### config.mk
export PLATFORM = asap7
export DESIGN_NAME = dcache_mem_bridge
export DESIGN_NICKNAME = d
export VERILOG_FILES = /design/src/rtl/dcache_mem_bridge.sv
export SDC_FILE = /design/constraint.sdc
export NUM_CORES = 1
export LEC_CHECK = 0
export ABC_CLOCK_PERIOD_IN_PS = 220
export BUFFER_PORTS_ARGS = -buffer_cell BUFx2_ASAP7_75t_R
export CELL_PAD_IN_SITES_DETAIL_PLACEMENT = 2
export CELL_PAD_IN_SITES_GLOBAL_PLACEMENT = 2
export CORE_MARGIN = 1
export CORE_UTILIZATION = 32
export CORNER = BC
export DETAILED_ROUTE_END_ITERATION = 12
export PLACE_DENSITY = 0.83
export REMOVE_ABC_BUFFERS = 1
export SLEW_MARGIN = 30
export SYNTH_ARGS = -nofsm -noshare
export SYNTH_HDL_FRONTEND = slang
export SYNTH_SLANG_ARGS = --single-unit
### constraint.sdc
# times in ps, capacitances in fF
create_clock -name sys_clk -period 220 [get_ports sys_clk]
set_input_delay 22 -clock sys_clk [delete_from_list [all_inputs] [get_ports sys_clk]]
set_output_delay 22 -clock sys_clk [all_outputs]
set_load 1 [all_outputs]
### src/rtl/dcache_mem_bridge.sv
// Bridge between the L1 data cache's MMU port and a word-wide memory bus.
// Cached lines move as 8 sequential 32-bit beats; MMIO moves as a single beat.
module dcache_mem_bridge #(
   parameter logic [31:0] MMIO_MASK  = 32'hF000_0000,
   parameter logic [31:0] MMIO_MATCH = 32'hF000_0000
) (
   input  logic         sys_clk,
   input  logic         rst_n,
   input  logic         l1_mmu_req_read,
   input  logic         l1_mmu_req_write,
   input  logic [31:0]  l1_mmu_req_addr,
   input  logic [255:0] l1_mmu_write_data,
   output logic         mmu_l1_done,
   output logic [255:0] mmu_l1_read_data,
   output logic         mem_req,
   output logic         mem_we,
   output logic [31:0]  mem_addr,
   output logic [31:0]  mem_wdata,
   input  logic         mem_ready,
   input  logic [31:0]  mem_rdata
);

   typedef enum logic [1:0] {IDLE, XFER, DONE} state_t;

   state_t           state_reg;
   logic [2:0]       beat_reg;
   logic [7:0][31:0] wline_reg;
   logic [7:0][31:0] rbuf_reg;
   logic             we_reg;
   logic             mmio_reg;

   logic             is_mmio;
   logic             last_beat;
   logic [2:0]       beat_next;

   assign is_mmio   = (l1_mmu_req_addr & MMIO_MASK) == MMIO_MATCH;
   assign last_beat = mmio_reg || (beat_reg == 3'd7);
   assign beat_next = beat_reg + 3'd1;

   for (genvar gi = 0; gi < 8; gi++) begin : g_rdata
      assign mmu_l1_read_data[32*gi +: 32] = rbuf_reg[gi];
   end

   always_ff @(posedge sys_clk) begin
      if (!rst_n) begin
         state_reg   <= IDLE;
         beat_reg    <= 3'd0;
         wline_reg   <= '0;
         rbuf_reg    <= '0;
         we_reg      <= 1'b0;
         mmio_reg    <= 1'b0;
         mem_req     <= 1'b0;
         mem_we      <= 1'b0;
         mem_addr    <= 32'd0;
         mem_wdata   <= 32'd0;
         mmu_l1_done <= 1'b0;
      end else begin
         mmu_l1_done <= 1'b0;
         case (state_reg)
            IDLE: begin
               // Write wins a tie; the cache keeps the read asserted and it is taken later.
               if (l1_mmu_req_read || l1_mmu_req_write) begin
                  state_reg <= XFER;
                  beat_reg  <= 3'd0;
                  we_reg    <= l1_mmu_req_write;
                  mmio_reg  <= is_mmio;
                  wline_reg <= l1_mmu_write_data;
                  mem_req   <= 1'b1;
                  mem_we    <= l1_mmu_req_write;
                  mem_addr  <= is_mmio ? (l1_mmu_req_addr & ~32'h3)
                                       : (l1_mmu_req_addr & ~32'h1F);
                  mem_wdata <= l1_mmu_write_data[31:0];
               end
            end
            XFER: begin
               if (mem_ready) begin
                  if (!we_reg) begin
                     if (mmio_reg)
                        rbuf_reg <= {224'b0, mem_rdata};
                     else
                        rbuf_reg[beat_reg] <= mem_rdata;
                  end
                  if (last_beat) begin
                     mem_req     <= 1'b0;
                     mem_we      <= 1'b0;
                     mmu_l1_done <= 1'b1;
                     state_reg   <= DONE;
                  end else begin
                     beat_reg  <= beat_next;
                     mem_addr  <= mem_addr + 32'd4;
                     mem_wdata <= wline_reg[beat_next];
                  end
               end
            end
            DONE:    state_reg <= IDLE;
            default: state_reg <= IDLE;
         endcase
      end
   end

endmodule

Word-level counts from Yosys, hierarchy flattened
Cells that the tools add are included.

Input bits: 325. Word-level logic and storage cells: 79. Bits in registers: 586. Output and inout bits: 323.

Equal/unequal tests: 7. Magnitude comparators: 3. Reductions and logical operators: 11. Muxes and demuxes: 30. Bitwise logic cells: 1. $add $sub $neg: 2.

Operators with widths (count): 256-bit bitwise mux (1); 256-bit two-way mux (1); 32-bit two-way mux (8); 32-bit one-hot mux with 2 select lines (2); 32-bit binary-select mux with 3-bit select (1); 32-bit demux with 3-bit select (1); 32-bit by 3-bit adder with 32-bit output (second input constant) (1); 3-bit two-way mux (3); 3-bit AND reduction (3); 3-bit by 4-bit < comparator with 1-bit output (second input constant) (2); 2-bit inequality test (second input constant) (4); 4-bit AND reduction (2); 2-bit two-way mux (3); 3-bit one-hot mux with 2 select lines (1); 1-bit two-way mux (5); 5-bit two-way mux (1); 4-bit == test (second input constant) (1); 1-bit one-hot mux with 2 select lines (2); 2-bit one-hot mux with 2 select lines (1); 3-bit by 1-bit adder with 3-bit output (second input constant) (1); 3-bit == test (second input constant) (1); 3-bit by 1-bit >= comparator with 1-bit output (second input constant) (1); 2-bit by 1-bit == test with 1-bit output (second input constant) (1); 2-bit logical NOT (1); other kinds (5) (6).

Depth between registers and ports, before layout
Gate-level depths: netlist of the first run.

Depth after elaboration: 6. Mapped depth: 8. Mapped depth without buffers: 5.

Worst setup path after synthesis of the first run
No wires, ideal clock.

Kind: flip-flop to flip-flop. Start: reg mem_addr[4]. End: reg mem_addr[16]. Buffers on the path: 2. Stages on the path, launching flop included: 8. Setup time: 15.3 ps. Clock period less this slack: 220.1 ps. Arrival time: 204.8 ps. Data required time: 204.7 ps. Setup slack: -0.1 ps. Cells stage by stage: DFFHQNx1 > OR4x2 > OR4x1 > BUFx6f > BUFx12f > OR5x1 > OAI21x1 > AO32x2.

Word-level cells in the longest chain between the ends: 4.

RTL lines: start: declaration (RTL line 17) `output logic [31:0] mem_addr,`; start signal: assignment (RTL line 70) `mem_addr <= is_mmio ? (l1_mmu_req_addr & ~32'h3)`; start signal: assignment (RTL line 90) `mem_addr <= mem_addr + 32'd4;`; 32-bit by 3-bit adder with 32-bit output (RTL line 90); 32-bit two-way mux (RTL line 83) `if (last_beat) begin`; 32-bit two-way mux (RTL line 76) `if (mem_ready) begin`; 32-bit one-hot mux with 2 select lines (RTL line 59) `case (state_reg)`.

No other way between the ends. The select of a mux whose other input is x is not followed. A chain may end at the register's enable or synchronous reset.

Final worst setup path of the first run
Start: reg beat_reg[1]. End: reg mem_wdata[7].

Word-level cells in the longest chain between the ends: 6. Elaborated cells between the ends (all ways): 10. Those cells by class: add/sub (1); eq/ne (2); mux (5); reduce/logical (2).

RTL lines: start: declaration (RTL line 26) `logic [2:0] beat_reg;`; start signal: assignment (RTL line 89) `beat_reg <= beat_next;`; 3-bit by 1-bit adder with 3-bit output (RTL line 38) `assign beat_next = beat_reg + 3'd1;`; 32-bit binary-select mux with 3-bit select (RTL line 91) `mem_wdata <= wline_reg[beat_next];`; 32-bit two-way mux (implied by the code) (RTL line 91); 32-bit two-way mux (RTL line 83); 32-bit two-way mux (RTL line 76); 32-bit one-hot mux with 2 select lines (RTL line 59); end signal: assignment (RTL line 72) `mem_wdata <= l1_mmu_write_data[31:0];`; end signal: assignment (RTL line 91); end: declaration (RTL line 18) `output logic [31:0] mem_wdata,`.

Parallel ways exist; a longest one is shown, timed or not. The select of a mux whose other input is x is not followed.

==> results of run 1 <==
## tightest hold or removal path, cell delays in order
cell and delay [ps]:
BUFx2 11, BUFx2 12, BUFx2 12, OA211x2 21, BUFx2 14
## power by group
part           total, mW  switching [mW]  internal (mW)
combinational       2.49            1.19           1.30
clock               3.26            1.63           1.62
sequential          4.57           0.211           4.36
## through the flow
step | hold slack, ps | std cells | power (mW) | setup TNS (ps) | instance area [sq um]
after floorplan | 21.5 | 2762 | 6.32 | -383081 | 365
after global placement | 43.0 | 3901 | 6.46 | 0 | 441
after detailed placement | 43.3 | 3901 | 6.48 | 0 | 441
after CTS | -20.5 | 4756 | 9.96 | 0 | 514
after global routing | -1.97 | 4886 | 10.5 | -174 | 526
final | 1.12 | 4886 | 10.3 | -75.5 | 526
## cell type report
| class | instances | share of cell area [%] |
|---|---|---|
| tie | 2 | 0.0166 |
| inverter | 465 | 3.88 |
| sequential | 584 | 32.4 |
| timing repair buffer | 1744 | 26.0 |
| multi-input combinational | 1711 | 33.2 |
| clock inverter | 13 | 0.405 |
| clock buffer | 46 | 2.35 |
| tap | 321 | 1.78 |
## final timing paths
kind,startpoint,end,slack [ps],cells past startpoint
worst max-delay path,beat_reg[1]$_SDFFE_PN0P_,mem_wdata[7]$_SDFFE_PN0P_,-9,7
worst min-delay path,l1_mmu_write_data[50],wline_reg[50]$_SDFFE_PN0P_,1,5
worst max register to register,beat_reg[1]$_SDFFE_PN0P_,mem_wdata[7]$_SDFFE_PN0P_,-9,7
worst min register to register,mem_req$_SDFFE_PN0P_,mem_req$_SDFFE_PN0P_,49,2
## repair_timing
action | 4_1_cts | 5_1_grt
resized for setup | 0 | 36
hold buffers | 793 | 112
setup buffers | 3 | 12
endpoints found under the hold margin | 580 | 88
endpoints found under the setup margin | 5 | 72
gates cloned | 0 | 7
pin swaps | 1 | 9
## Yosys cell counts, types with 2 or more instances
library cell / n
NOR3x1: 4
XNOR2x2: 2
INVx1: 464
NOR2x1: 6
AND3x1: 49
BUFx6f: 2
BUFx3: 11
BUFx2: 261
AND2x2: 233
AO22x1: 2
AND4x1: 8
BUFx4f: 4
AOI21x1: 7
OA211x2: 430
OR5x1: 7
OA21x2: 87
AO32x1: 232
OA31x2: 3
OAI21x1: 18
NAND2x1: 297
AOI211x1: 2
OR3x1: 83
OR2x2: 141
AO221x1: 5
AO21x1: 56
OR4x1: 24
NAND3x1: 3
DFFHQNx1: 584
OR3x2: 2
AND2x4: 2
## kinds of logic after synthesis
kind of cell              share of synthesized area, %
and+or+nand+nor                                   19.9
buffers and inverters                             10.8
xor gates and xnor gates                        0.0832
AOI/OAI and AO/OA                                 25.1
DFF                                               44.2
other                                           0.0113
## cells in the final DEF, fill, tap and decap left out, drive strengths merged
cell type and n:
AO32 233, AND4 9, NOR2 7, AOI221 1, DFFHQN 584, AO21 56, OR2 141, AND3 49
OR4 25, AO221 5, OA21 87, AOI211 2, OA22 1, OAI21 18, OA31 3, BUF 1790
OA211 430, TIELO 2, AOI22 1, CKINVDC 3, AO22 2, NAND2 297, NAND3 3, AND2 235
NOR3 4, OAI22 1, AOI21 7, OR5 7, INV 475, OR3 85, XNOR2 2
## routing by layer
metal  vias to the layer above  routed length (um)  global-route usage [%]
M6                           0                  10                       0
M2                       21759                5860                    29.0
M4                         539                2520                    6.05
M5                           8                 732                    2.95
M3                        3409                9500                    32.0
M1                       13393                   -                       -
M7                           -                   0                       0
==> results.yml, run 1 <==
run_status:
  run_status: "finished, violations left"
  violations: "negative setup slack"
clock_network:
  clkTransAtPathRegs_ps: 19
  clockBufferDepth: 3
  cts_sinks: 584
  clock_latency_ps: 75
  clockRootBuffer: "BUFx8"
  cts_buffers: 34
  h-tree-depth: 2
  cts_tree: "done"
logic_synthesis:
  yosysUniqueCellTypes: 42
  yosysWarningCount: 1
  syn_inst: 3041
  async_flop_share_pct: 0
  ys_ff_latch: 584
  ys_seq_area_share_pct: 44.2
  synth_top_area_share_pct: 44.2
  syn_area_sq_um: 386
  synthFlopType: "DFFHQNx1"
  synth.avg_cell_area_sq_um: 0.127
  synthTopCellsByArea: "DFFHQNx1 (44%), OA211x2 (13%), AO32x1 (7.0%)"
  synth_area_leader_cell: "DFFHQNx1"
final_layout:
  layout-drive-gt1-share_pct: 59.5
  antenna_cells: 0
  utilization_pct: 43.9
  n_fill_cell: 7620
  nets: 4867
  multi_input_area_sq_um: 174
  area_growth_pct: 36.3
  ff_latch_area_sq_um: 170
min_path:
  worstHoldPathType: "primary input to flip-flop"
worst_setup_path:
  critical_path_required_ps: 288
  path_buf_inv: 2
  worstPathArrival_ps: 297
  slowest_stage: "DFFHQNx3"
  cpLargestDelayFamily: "flip-flops"
  max_stage_delay_ps: 58
  worstPathMaxFanout: 37
  critical_path_class: "flip-flop to flip-flop"
  worst_setup_path_end_kind: "flip-flop"
  cp-start-kind: "flip-flop"
  worstPathCellList: "BUFx6f, BUFx12f, NAND2x1, OA211x2, OR3x1, AND3x1, OA21x2"
sta:
  min_period_ps: 229
  tightest_slew_ps: 192
  hold_viol_final: 0
  final.setup_skew_ps: 9.05
  rsz0062_at_grt: "true"
  layout_setup_ws_ps: -8.85
  fmax_ghz: 4.37
  setup_violations: 21
  slew_viol_final: 0
  relSlewSlack_pct: 40.1
  min_period_over_period_pct: 104
drt:
  wire_per_inst_um: 3.81
  avgViaCountPerCell: 8.00
  drt-initial-drc-count: 986
  vias: 39108
  drc_errors: 0
  finalWirelength_um: 18600
  dr.pass1.iters: 6
  ant_nets: 0
die:
  core.rowCount: 128
  ios: 648
  dieArea_sq_um: 1350
  fp.dieW_um: 36.7
  start_util_pct: 32.2
  coreArea_sq_um: 1200
  die_h_um: 36.7
power_and_ir_drop:
  leakagePower_nw: 352
  max-vdd-ir-drop_uv: 7740
  p_per_area_nw_per_um2: 19600
grt:
  grt_pass1_vias: 35318
  grt.overflow.total: 0
  grt_pass1_wl_um: 23800
  grt_max_degree: 86
  grt_usage_pct: 14.5
run:
  cap_violations: 0
placed_design:
  dpl.hpwl_um: 9570
  io_buffers: 643
  post-place-ws_ps: 0.0647
  place_congestion: 0.585
Power figures use the tool's default switching activity.
==> run 2, diff against run 1 <==
--- a/config.mk
+++ b/config.mk
@@ -9,7 +9,7 @@
 export BUFFER_PORTS_ARGS = -buffer_cell BUFx2_ASAP7_75t_R
 export CELL_PAD_IN_SITES_DETAIL_PLACEMENT = 2
 export CELL_PAD_IN_SITES_GLOBAL_PLACEMENT = 2
-export CORE_MARGIN = 1
+export CORE_MARGIN = 2
 export CORE_UTILIZATION = 32
 export CORNER = BC
 export DETAILED_ROUTE_END_ITERATION = 12
==> run 2 against run 1 <==
Compared with the run above: the flow still finishes with violations (negative setup slack); sequential power barely moved; power increased by 0.62%; critical path depth is 1 higher; routed wire length increased by 13%.
==> results.yml, run 2 (synthesis results as in run 1) <==
run_status:
  run_status: "finished, violations left"
  violations: "negative setup slack"
min_path:
  worstHoldStart: "l1_mmu_write_data[202]"
  worstHoldEndpoint: "wline_reg[202]$_SDFFE_PN0P_"
  worstHoldPathType: "primary input to flip-flop"
  holdPathStages: 5
drt:
  wire_per_inst_um: 4.31
  avgViaCountPerCell: 8.38
  drc_errors: 0
  dr.pass1.iters: 6
  drt-initial-drc-count: 1064
  vias: 40839
  finalWirelength_um: 21000
  ant_nets: 0
final_layout:
  nets: 4859
  utilization_pct: 44.6
  ff_latch_area_sq_um: 170
  final_common_cell: "BUFx2"
  layout_common_cells: "BUFx2 (1519), DFFHQNx1 (580), INVx1 (463)"
  layout-drive-gt1-share_pct: 60.3
  n_fill_cell: 7517
  multi_input_area_sq_um: 176
  area_growth_pct: 37.2
  antenna_cells: 0
  stdcell_count: 4876
worst_setup_path:
  timing.rr.start: "beat_reg[1]$_SDFFE_PN0P_"
  critical_path_class: "flip-flop to flip-flop"
  worst_setup_path_end_kind: "flip-flop"
  worstPathArrival_ps: 310
  r2r-end: "mem_wdata[3]$_SDFFE_PN0P_"
  critical_path_required_ps: 288
  reg2reg_setup_slack_ps: -22
  worstPathMaxFanout: 37
  ff2ff_path_depth: 8
  cp-start-kind: "flip-flop"
clock_network:
  h-tree-depth: 2
  cts_buffers: 34
  clkTransAtPathRegs_ps: 19
  clockRootBuffer: "BUFx8"
  clock_latency_ps: 78
  clockBufferDepth: 3
  cts_sinks: 584
  cts_tree: "done"
sta:
  relSlewSlack_pct: 56.5
  slew_viol_final: 0
  final.setup_skew_ps: 9.87
  setup_violations: 94
  fin_setup_tns_ps: -383
  rsz0062_at_grt: "true"
  hold_viol_final: 0
  worst_hold_slack_ps: 1.64
  tightest_slew_ps: 139
  min_period_over_period_pct: 110
  fmax_ghz: 4.12
  layout_setup_ws_ps: -22.5
  min_period_ps: 242
grt:
  grt.overflow.total: 0
  grt_max_degree: 96
  grt_pass1_vias: 35346
  grt_usage_pct: 13.9
  grt_pass1_wl_um: 25100
placed_design:
  dp_cells: 3895
  io_buffers: 643
  place_congestion: 0.583
  dpl.hpwl_um: 10300
die:
  core.rowCount: 127
  start_util_pct: 32.5
  die_h_um: 38.7
  coreArea_sq_um: 1190
  ios: 648
  fp.dieW_um: 38.7
  dieArea_sq_um: 1500
power_and_ir_drop:
  leakagePower_nw: 363
  p_per_area_nw_per_um2: 19600
  power.total_mw: 10.4
  max-vdd-ir-drop_uv: 7320
run:
  cap_violations: 0
==> run 2: cell count changes in the layout (fill, tap and decap cells not counted), moves of 2 or more <==
cell,change
NAND2x1,-32
BUFx16f,+6
DFFHQNx2,+2
NAND2x2,+32
INVx3,+4
INVx5,-3
DFFHQNx1,-2
INVx6,-2
BUFx4f,-3
BUFx24,+2
BUFx3,+20
BUFx4,-3
BUFx2,-30
BUFx6f,+2
==> run 2: timing repair <==
action / in CTS / in global routing
hold buffers: 793 / 77
pin swaps: 0 / 56
gates cloned: 0 / 14
setup buffers: 0 / 38
gates resized for setup: 1 / 85
endpoints found under the hold margin: 580 / 91
endpoints found under the setup margin: 2 / 147
==> run 2: worst max-delay path by stage <==
stage / start / end / slack (ps) / depth (start not counted)
final: beat_reg[1]$_SDFFE_PN0P_ / mem_wdata[3]$_SDFFE_PN0P_ / -22 / 8
after global routing: beat_reg[1]$_SDFFE_PN0P_ / mem_wdata[25]$_SDFFE_PN0P_ / -19 / 8
after CTS: state_reg[0]$_SDFFE_PN0P_ / mmu_l1_read_data[185]$_SDFFE_PN0P_ / 3 / 7
after detailed placement: beat_reg[0]$_SDFFE_PN0P_ / mem_addr[26]$_SDFFE_PN0P_ / -3 / 6
after global placement: beat_reg[0]$_SDFFE_PN0P_ / mem_addr[23]$_SDFFE_PN0P_ / -1 / 6
after floorplan: l1_mmu_req_read / mem_addr[3]$_SDFFE_PN0P_ / -749 / 3
==> run 2: cell type report <==
type / count / area share, %
clock inverter: 10 / 0.256
timing repair buffer: 1736 / 26.2
tie: 2 / 0.0165
clock buffer: 50 / 2.41
tap: 318 / 1.75
multi-input combinational: 1711 / 33.3
sequential: 584 / 32.2
inverter: 465 / 3.85
==> run 2: critical path, cell delays in order (launching register included) <==
cell and delay (ps):
DFFHQNx3 57, BUFx12f 19, BUFx3 16, BUFx24 20
NAND2x1 23, OA211x2 23, OR3x1 14, AND3x1 21
OA21x2 18
==> run 2: metrics by stage <==
step / instance area, sq um / worst slack, ps
finish: 529 / -22.5
global route: 529 / -19.0
global placement: 441 / -1.44
detailed placement: 441 / -3.08
CTS: 513 / 3.36
floorplan: 365 / -749
==> run 2: report_power, final <==
group	switching (mW)	internal, mW	total [mW]
Sequential	0.227	4.36	4.59
Combinational	1.25	1.30	2.55
Clock	1.61	1.64	3.25
==> run 2: layer usage <==
layer / GRT usage [%] / routed length, um
M2: 28.3 / 6320
M6: 0 / 13
M5: 2.92 / 1030
M4: 6.75 / 3300
M3: 29.6 / 10300
M7: 0 / 10
